==> src/rtl/backward.sv <==
// backward: error back-propagation stage, scales one error by N fetched weights
module backward #(
  parameter int W = 16,
  parameter int N = 2,
  parameter int Q = 8,
  localparam int IW = (N > 1) ? $clog2(N) : 1
) (
  input  logic            clk,
  input  logic            rst,
  input  logic            s_e_stb,
  input  logic [W-1:0]    s_e_dat,
  output logic            s_e_rdy,
  input  logic [N-1:0]    m_e_rdy,
  output logic [N-1:0]    m_e_stb,
  output logic [N*W-1:0]  m_e_dat,
  input  logic            m_a_rdy,
  output logic            m_a_stb,
  output logic [IW-1:0]   m_a_dat,
  input  logic            s_d_stb,
  input  logic [W-1:0]    s_d_dat,
  output logic            s_d_rdy
);
  typedef enum logic [1:0] {IDLE, ADDR, DATA, OUT} state_t;
  localparam logic signed [2*W-1:0] HI = {{(W+1){1'b0}}, {(W-1){1'b1}}};
  localparam logic signed [2*W-1:0] LO = {{(W+1){1'b1}}, {(W-1){1'b0}}};
  state_t state;
  logic [IW-1:0] idx;
  logic [W-1:0] err, res, res_nxt;
  logic signed [2*W-1:0] sh;
  assign m_a_dat = idx;
  assign m_e_dat = {N{res}};
  // Q-format product with floor shift, saturated back to W bits
  always_comb begin
    sh = ($signed(err) * $signed(s_d_dat)) >>> Q;
    res_nxt = sh > HI ? HI[W-1:0] : sh < LO ? LO[W-1:0] : sh[W-1:0];
  end
  // Sequencer: take error, then per input fetch weight and emit scaled error
  always_ff @(posedge clk or negedge rst)
    if (!rst) begin
      state <= IDLE;
      idx <= '0;
      err <= '0;
      res <= '0;
      s_e_rdy <= 1'b1;
      m_a_stb <= 1'b0;
      s_d_rdy <= 1'b0;
      m_e_stb <= '0;
    end else
      case (state)
        IDLE: if (s_e_stb) begin
          err <= s_e_dat;
          idx <= '0;
          s_e_rdy <= 1'b0;
          m_a_stb <= 1'b1;
          state <= ADDR;
        end
        ADDR: if (m_a_rdy) begin
          m_a_stb <= 1'b0;
          s_d_rdy <= 1'b1;
          state <= DATA;
        end
        DATA: if (s_d_stb) begin
          res <= res_nxt;
          s_d_rdy <= 1'b0;
          m_e_stb <= N'(1) << idx;
          state <= OUT;
        end
        OUT: if (m_e_rdy[idx]) begin
          m_e_stb <= '0;
          if (idx == IW'(N-1)) begin
            s_e_rdy <= 1'b1;
            state <= IDLE;
          end else begin
            idx <= idx + 1'b1;
            m_a_stb <= 1'b1;
            state <= ADDR;
          end
        end
      endcase
endmodule

==> config.mk <==
export PLATFORM = asap7
export DESIGN_NAME = backward
export DESIGN_NICKNAME = d
export VERILOG_FILES = /design/src/rtl/backward.sv
export SDC_FILE = /design/constraint.sdc
export NUM_CORES = 1
export LEC_CHECK = 0
export BUFFER_PORTS_ARGS = -buffer_cell BUFx2_ASAP7_75t_R
export CORE_MARGIN = 1
export CORE_UTILIZATION = 60
export CORNER = WC
export DETAILED_ROUTE_END_ITERATION = 8
export PLACE_DENSITY = 0.76
export SYNTH_ARGS = -nofsm -noshare
export SYNTH_HDL_FRONTEND = slang
export SYNTH_SLANG_ARGS = --single-unit
==> constraint.sdc <==
# times in ps, capacitances in fF
create_clock -name clk -period 3670 [get_ports clk]
set_input_delay 734 -clock clk [delete_from_list [all_inputs] [get_ports clk]]
set_output_delay 734 -clock clk [all_outputs]
set_load 1 [all_outputs]
==> metrics.txt, run 1 <==
status=complete, no violations; Area Growth Syn to Fin=1.91%; Root Driver=BUFx4; Clock Sink Count=40; area of the multi-input gates=142 um^2; Critical Path Fanout Max=19; RSZ-0062 raised after global routing=false; synth unique cells=46; Fmax achieved=439 MHz; placed cell area=187 um^2; Synth top cells by count=419 x INVx1, 247 x AND2x2, 227 x FAx1; H-tree Lvls=2; wire per inst=1.86 um; post-synthesis sequential element count=40; # diodes=0; Slew Viols, Final=0; worst-case clock skew=6.27 ps; Initial Utilization=0.611; Final ANT Viol Nets=0; Setup Crit Path Kind=primary input to flip-flop; WL M3=1770 um; Finished Cell Area=188 um^2; GRT Residual Overflow=0; # placed instances=1837; Worst Setup End Kind=flip-flop; CP Depth=24; YS warnings=1; Min-Delay Path Class=flip-flop to flip-flop; Num CTS Buffers=5; vias in the first global route=12300; DR vias/cell=6.94; Critical Path Sink=res[14]; ys flop type=DFFASRHQNx1; Seq/Total Area, Yosys=0.0821; TNS Setup=0 ps; Max-slew headroom=0.0894; Slowest cell on crit path=FAx1; share of cells above drive strength 1=0.351; Die H=19.5 um; Reg2Reg Capture Point=res[14]; Hold Crit Start=m_e_stb[1]; Syn Inst Count=1698; Total GRT Usage=0.114; MaxCap Viol Count=0; Req. time, crit path=3728 ps; die extent in x=19.5 um; Final #Nets=1984; Worst-path clk slew=43 ps; WL M4=411 um; drt pass-1 iters=4; cts hold-fix bufs=0; Detail Placement HPWL=2890 um; startpoint type of the worst setup path=primary input; Initial DRC Count=385; cell breakdown of the critical path=BUFx2, AND2x2, FAx1, OR3x1, NOR2x1, FAx1, INVx1, NAND2x1, AO211x2, OAI21x1, FAx1, INVx1, OR3x1, AO21x1, AND5x1, NAND2x1, AO221x1, AOI221x1, AOI21x1, AND4x2, OR3x1, OR5x1, OAI21x1, AO32x1; top-count cell post-synth=INVx1; post-CTS setup buffers=0; period utilisation layout=0.621; reg2reg setup slack=1887 ps; # DRC=0; largest net degree at the start of global routing=33; Worst Reg-to-Reg Cells=25; area share of the largest cell type after synthesis=0.251; Core ar.=302 um^2; Top Layer Used=M5; Cell Count, Final, Fillers Out=1847; Yosys top cell by area=FAx1; PortBufs=76; DRT M2 WL=1210 um; Row Count=64; Reg2Reg Launch Point=err[2]; CTS tree=done; Final Critical Period=2277 ps; slew at the pin closest to its max-slew limit=291 ps; fill count=1675; Longest Clk Path Bufs=2; Storage cell area=15.2 um^2; synthesized area=185 um^2; GPL Wtd Cong=0.602; syn_area_per_cell=0.109 um^2; setup violators final=0; Post-synth ARST share=1.00; Die Area=382 um^2; vias=12800; CP startpoint=s_d_dat[3]; Ports=77; post-CTS sizing=0; Worst EP arrival=2335 ps; final WL=3430 um; CP bufs+invs=3; Final Hold Viols=0; leading post-synthesis cells by cell area=FAx1 25%, AND2x2 12%, INVx1 9.9%, DFFASRHQNx1 8.2%, XNOR2x2 6.9%; CP peak stage delay=209 ps; worst skew pair latency=88 ps; first-pass GRT wire length=5870 um; CP delay by family, top=simple AND/OR/NAND/NOR gates
==> layout by cell type, fill, tap and decap left out, types with 42 or more instances in the layout <==
cell / count
AND2x2: 247
FAx1: 227
NOR2x1: 70
BUFx2: 89
XOR2x2: 43
AO21x1: 45
MAJx2: 42
INVx1: 419
XNOR2x2: 80
NAND2x1: 85
==> per-layer routing <==
| metal | vias up | global-route usage |
|---|---|---|
| M7 | - | 0 |
| M3 | 852 | 0.242 |
| M1 | 4559 | - |
| M4 | 52 | 0.0181 |
| M6 | 0 | 0 |
| M5 | 0 | 0.0120 |
| M2 | 7355 | 0.281 |
==> flip-flops by register name, summed over array words and instances (netlist names) <==
signal,count
res,16
s_e_rdy,1
err,16
m_a_stb,1
m_e_stb,2
m_a_dat,1
s_d_rdy,1
state,2
==> worst register-to-register path, delay by kind of cell, from the launching register on <==
kind                     cells  stage delay [ps]
AO/OA/AOI/OAI                8              420
adder cells (fa/ha/maj)      3              466
buffers and inverters        4              239
flip-flops                   1              137
AND/OR/NAND/NOR             10              493
==> per-stage QoR <==
stage / hold slack, ps / setup slack (ps) / utilization
global route: 88.0 / 1330 / 0.622
finish: 84.0 / 1393 / 0.622
CTS: 85.3 / 1302 / 0.622
detailed placement: 84.8 / 1206 / 0.619
global placement: 84.9 / 1240 / 0.619
floorplan: 81.1 / 1507 / -
==> worst min-delay path by stage <==
stage            endpoint  slack [ps]  cells after the start
2_1_floorplan  m_e_stb[0]          81                      1
3_3_place_gp   m_e_stb[1]          85                      1
3_5_place_dp   m_e_stb[0]          85                      1
4_1_cts        m_e_stb[0]          85                      1
5_1_grt        m_e_stb[1]          88                      1
6_report       m_e_stb[1]          84                      1
==> cell families (layout without fill, tap and decap cells) <==
logic type,count (synthesis),count (layout),share of synthesized area
simple gates,540,540,0.261
compound gates,187,187,0.118
buf+inv,538,520,0.151
fa+ha+maj,269,269,0.281
flops,40,40,0.0821
xor+xnor,123,123,0.107
other cells,1,40,0.000237
==> layout make-up <==
type | instances | area share
inverters | 423 | 0.0992
flip-flops and latches | 40 | 0.0806
tie cells | 40 | 0.00930
clock buffers | 5 | 0.00271
clock inverters | 3 | 0.00147
repair buffers | 89 | 0.0345
well taps | 128 | 0.0198
multi-input cells | 1119 | 0.752
Power of run 1 is left out: the tool's default activity adds up to more than one toggle a clock period on the data nets, which glitch-free logic cannot reach.
==> inputs of run 2 (changes only) <==
--- a/config.mk
+++ b/config.mk
@@ -7,10 +7,10 @@
 export LEC_CHECK = 0
 export BUFFER_PORTS_ARGS = -buffer_cell BUFx2_ASAP7_75t_R
 export CORE_MARGIN = 1
-export CORE_UTILIZATION = 60
+export CORE_UTILIZATION = 58
 export CORNER = WC
 export DETAILED_ROUTE_END_ITERATION = 8
-export PLACE_DENSITY = 0.76
+export PLACE_DENSITY = 0.77
 export SYNTH_ARGS = -nofsm -noshare
 export SYNTH_HDL_FRONTEND = slang
 export SYNTH_SLANG_ARGS = --single-unit
==> constraint.sdc (replaced) <==
# times in ps, capacitances in fF
create_clock -name clk -period 1975 [get_ports clk]
set_input_delay 395 -clock clk [delete_from_list [all_inputs] [get_ports clk]]
set_output_delay 395 -clock clk [all_outputs]
set_load 1 [all_outputs]
==> run 2 against run 1 <==
Die area is 3.1% higher; sequential share of layout area hardly changed; core utilization is 1.8 points lower; first-iteration DRC count decreased by 24%; register-to-register slack got worse by 1600 ps; cell count barely moved; wire length up 1.0%.
==> metrics.txt, run 2 (same netlist as run 1, synthesis figures left out) <==
status=complete, no violations; GPL Wtd Cong=0.602 (about the same); Top Registers=err x16, res x16; Longest Clk Path Bufs=2 (unchanged); Reg2Reg Launch Point=err[1]; Critical Path Fanout Max=19 (unchanged); GRT Residual Overflow=0 (unchanged); Slew Viols, Final=0 (unchanged); worst hold path depth=1 (unchanged); cts hold-fix bufs=0 (unchanged); Final #Nets=1983 (-0.050%); Hold Crit Start=m_e_stb[1]; Min-Delay Path Class=flip-flop to flip-flop; # DRC=0 (unchanged); Worst EP arrival=1887 ps (-448 ps); TNS Setup=0 ps (unchanged); Slowest cell on crit path=FAx1; Reg2Reg Capture Point=res[14]; Worst-path clk slew=37 ps (-6 ps); Initial Utilization=0.592 (-0.0185); CP delay by family, top=simple AND/OR/NAND/NOR gates; worst-case clock skew=6.88 ps (+0.612 ps); most common cell after layout, fill and taps aside=INVx1; CTS tree=done; hold path endpoint=m_e_stb[1]; worst skew pair latency=85 ps (-2 ps); MaxCap Viol Count=0 (unchanged); Num CTS Buffers=5 (unchanged); first-pass GRT wire length=5890 um (+0.41%); reg2reg setup slack=293 ps (-1595 ps); largest net degree at the start of global routing=33 (unchanged); die extent in x=19.8 um (+1.5%); Fmax achieved=546 MHz; startpoint type of the worst setup path=primary input; # diodes=0 (unchanged); Die H=19.8 um (+1.5%); vias=12700 (-0.66%); Max-slew headroom=0.262 (+0.173); Core ar.=312 um^2 (+3.1%); CP bufs+invs=3 (unchanged); most frequent cells in the layout=419 x INVx1, 247 x AND2x2, 227 x FAx1, 88 x BUFx2, 85 x NAND2x1; RSZ-0062 raised after global routing=false; slew at the pin closest to its max-slew limit=236 ps (-55.3 ps); CP peak stage delay=146 ps (-63 ps); Final ANT Viol Nets=0 (unchanged); Detail Placement HPWL=2960 um (+2.3%); wire per inst=1.88 um (+0.99%); Setup Crit Path Kind=primary input to flip-flop; Initial DRC Count=291 (-24%); Root Driver=BUFx4; Area Growth Syn to Fin=2.03%; Worst Setup End Kind=flip-flop; share of cells above drive strength 1=0.351 (-0.000378); period utilisation layout=0.928; setup violators final=0 (unchanged); post-CTS sizing=0 (unchanged); Req. time, crit path=2030 ps (-1698 ps); cell seen most often among critical-path stages=FAx1; drt pass-1 iters=4 (unchanged); post-CTS setup buffers=0 (unchanged); PortBufs=76 (unchanged); H-tree Lvls=2 (unchanged); Clock Sink Count=40 (unchanged); Row Count=65 (+1.6%); Die Area=394 um^2 (+3.1%); final WL=3470 um (+1.0%); Final Critical Period=1832 ps; Ports=77 (unchanged); DR vias/cell=6.89 (-0.71%); Final Hold Viols=0 (unchanged); Total GRT Usage=0.113 (-0.00128); Worst Reg-to-Reg Cells=25 (unchanged); vias in the first global route=12400 (+0.62%)
[run 2: cell count changes in the layout (fill, tap and decap cells not counted)]
cell    change
INVx4       -1
INVx6       -1
BUFx2       -1
BUFx10      +2
INVx5       +1
INVx3       -1
[run 2: metrics by stage]
step                instance area, um^2  setup slack (ps)  instances  utilization  hold WS (ps)
finish                              188               143       1848        0.604          83.8
global route                        188              92.7       1848        0.604          86.8
CTS                                 188               151       1848        0.604          84.5
detailed placement                  187              59.2       1840        0.601          84.2
global placement                    187              78.7       1840        0.601          85.1
floorplan                           186               151       1737            -          81.1
[run 2: final cells by class]
cell class,instances,area (um^2)
Timing Repair Buffer,88,6.42
Multi-Input combinational cell,1119,142
Tap cell,130,3.79
Inverter,423,18.7
Fill cell,1701,123
Tie cell,40,1.75
Sequential cell,40,15.2
Clock inverter,1,0.102
Clock buffer,7,0.919
[run 2: worst max-delay path by stage]
stage / end / cells past startpoint / startpoint
after CTS: res[14] / 25 / s_d_dat[2]
after floorplan: res[10] / 28 / s_d_dat[2]
after global routing: res[14] / 25 / s_d_dat[2]
after detailed placement: res[14] / 25 / s_d_dat[2]
after global placement: res[14] / 25 / s_d_dat[2]
final: res[14] / 25 / s_d_dat[3]
[run 2: metal layers]
layer | global-route usage | wire length, um | vias up
M3 | 0.238 | 1770 | 851
M1 | - | - | 4558
M4 | 0.0198 | 437 | 50
M5 | 0.0111 | 48 | 0
M6 | 0 | 0 | 0
M7 | 0 | 0 | -
M2 | 0.278 | 1210 | 7275
Power of run 2 is left out for the same reason.
==> inputs of run 3 (changes only) <==
--- a/config.mk
+++ b/config.mk
@@ -7,10 +7,10 @@
 export LEC_CHECK = 0
 export BUFFER_PORTS_ARGS = -buffer_cell BUFx2_ASAP7_75t_R
 export CORE_MARGIN = 1
-export CORE_UTILIZATION = 58
+export CORE_UTILIZATION = 60
 export CORNER = WC
 export DETAILED_ROUTE_END_ITERATION = 8
-export PLACE_DENSITY = 0.77
+export PLACE_DENSITY = 0.76
 export SYNTH_ARGS = -nofsm -noshare
 export SYNTH_HDL_FRONTEND = slang
 export SYNTH_SLANG_ARGS = --single-unit
==> constraint.sdc (replaced) <==
# times in ps, capacitances in fF
create_clock -name clk -period 1740 [get_ports clk]
set_input_delay 348 -clock clk [delete_from_list [all_inputs] [get_ports clk]]
set_output_delay 348 -clock clk [all_outputs]
set_load 1 [all_outputs]
==> run 3 against run 2 <==
Largest cell class unchanged; clock skew shrank 0.34 ps; via count increased by 0.86%; non-clock buffer count grew 23; critical path type unchanged; first-iteration DRC count is 47% higher; critical path depth unchanged; cell count up 1.1%; global-route usage increased by 0.066 points; clock-buffer cell count down 1; hold slack gained 1.3 ps; cell area grew 0.98%; wire length shrank 1.1%; core utilization up 2.5 points.
==> metrics.txt, run 3 (same netlist as run 1, synthesis figures left out) <==
Final Hold Viols=0 (unchanged); Final ANT Viol Nets=0 (unchanged); PortBufs=76 (unchanged); # DRC=0 (unchanged); post-CTS sizing=0 (unchanged); drt pass-1 iters=4 (unchanged); RSZ-0062 raised after global routing=false; Worst EP arrival=1728 ps (-159 ps); DR vias/cell=6.87 (-0.28%); Final #Nets=2006 (+1.2%); Die Area=382 um^2 (-3.0%); CP delay by family, top=adder cells; first-pass GRT wire length=5850 um (-0.59%); Root Driver=BUFx4; Fmax achieved=599 MHz; MaxCap Viol Count=0 (unchanged); Clock Sink Count=40 (unchanged); worst-case clock skew=6.54 ps (-0.341 ps); cts hold-fix bufs=0 (unchanged); GPL Wtd Cong=0.614 (+2.0%); Total GRT Usage=0.114 (+0.000659); Top Registers=err x16, res x16; largest net degree at the start of global routing=33 (unchanged); CP bufs+invs=7 (+4); Min-Delay Path Class=flip-flop to flip-flop; setup violators final=0 (unchanged); status=complete, no violations; Initial Utilization=0.611 (+0.0185); Die H=19.5 um (-1.5%); CTS tree=done; Slew Viols, Final=0 (unchanged); most common cell after layout, fill and taps aside=INVx1; Worst-path clk slew=43 ps (+6 ps); Core ar.=302 um^2 (-3.0%); Worst Setup End Kind=flip-flop; Area Growth Syn to Fin=3.02%; CP peak stage delay=130 ps (-16 ps); GRT Residual Overflow=0 (unchanged); period utilisation layout=0.959; Final Critical Period=1668 ps; startpoint type of the worst setup path=primary input; die extent in x=19.5 um (-1.5%); TNS Setup=0 ps (unchanged); most frequent cells in the layout=418 x INVx1, 247 x AND2x2, 227 x FAx1, 104 x BUFx2, 85 x NAND2x1; slew at the pin closest to its max-slew limit=242 ps (+6.34 ps); Row Count=64 (-1.5%); Setup Crit Path Kind=primary input to flip-flop; Detail Placement HPWL=3010 um (+1.9%); worst skew pair latency=87 ps (about the same); Critical Path Fanout Max=15 (-4); vias in the first global route=12200 (-1.6%); final WL=3430 um (-1.1%); Req. time, crit path=1800 ps (-230 ps); share of cells above drive strength 1=0.360 (+0.00915); vias=12800 (+0.86%); Max-slew headroom=0.242 (-0.0198); Num CTS Buffers=5 (unchanged); wire per inst=1.83 um (-2.2%); # diodes=0 (unchanged); post-CTS setup buffers=0 (unchanged); Initial DRC Count=427 (+47%); cell seen most often among critical-path stages=FAx1; H-tree Lvls=2 (unchanged); Slowest cell on crit path=FAx1; Ports=77 (unchanged); Longest Clk Path Bufs=2 (unchanged)
==> run 3: cell types whose count changed in the layout (fill, tap and decap cells not counted) <==
cell,before,now
BUFx10,2,0
BUFx2,88,104
BUFx3,0,2
BUFx5,0,1
BUFx6f,0,4
BUFx8,0,1
INVx1,419,418
INVx2,2,3
INVx3,1,2
==> run 3: routing by layer <==
| layer | vias up | global-route usage | routed length, um | part of all wire |
|---|---|---|---|---|
| M6 | 0 | 0 | 0 | 0 |
| M2 | 7323 | 0.285 | 1200 | 0.35 |
| M7 | - | 0 | 0 | 0 |
| M3 | 866 | 0.232 | 1730 | 0.50 |
| M4 | 48 | 0.0254 | 460 | 0.13 |
| M1 | 4606 | - | - | - |
| M5 | 0 | 0.00914 | 34 | 0.0099 |
==> run 3: worst paths after layout <==
kind,startpoint,to,slack [ps],depth (start not counted)
worst max-delay path,s_d_dat[4],res[14],72,25
worst min-delay path,m_e_stb[1],m_e_stb[1],85,1
worst max register to register,err[13],res[14],174,22
worst min register to register,m_e_stb[1],m_e_stb[1],85,1
max in group asynchronous,rst,s_e_rdy,1281,2
min in group asynchronous,rst,s_d_rdy,271,1
==> run 3: per-stage QoR <==
| step | worst slack, ps | hold slack (ps) | cells | util | area (um^2) |
|---|---|---|---|---|---|
| after global routing | 1.93 | 86.7 | 1869 | 0.629 | 190 |
| after floorplan | 19.1 | 81.1 | 1737 | - | 186 |
| after CTS | 72.8 | 85.1 | 1869 | 0.629 | 190 |
| after global placement | -6.97 | 85.2 | 1861 | 0.626 | 189 |
| final | 71.7 | 85.0 | 1869 | 0.629 | 190 |
| after detailed placement | -22.9 | 84.7 | 1861 | 0.626 | 189 |
==> run 3: final cells by class <==
cell class	count	area, um^2
multi-input combinational	1119	142
fill	1651	112
inverter	423	18.7
sequential	40	15.2
timing repair buffer	111	8.46
tap	128	3.73
tie	40	1.75
clock buffer	6	0.685
clock inverter	2	0.175
Power of run 3 is left out for the same reason.
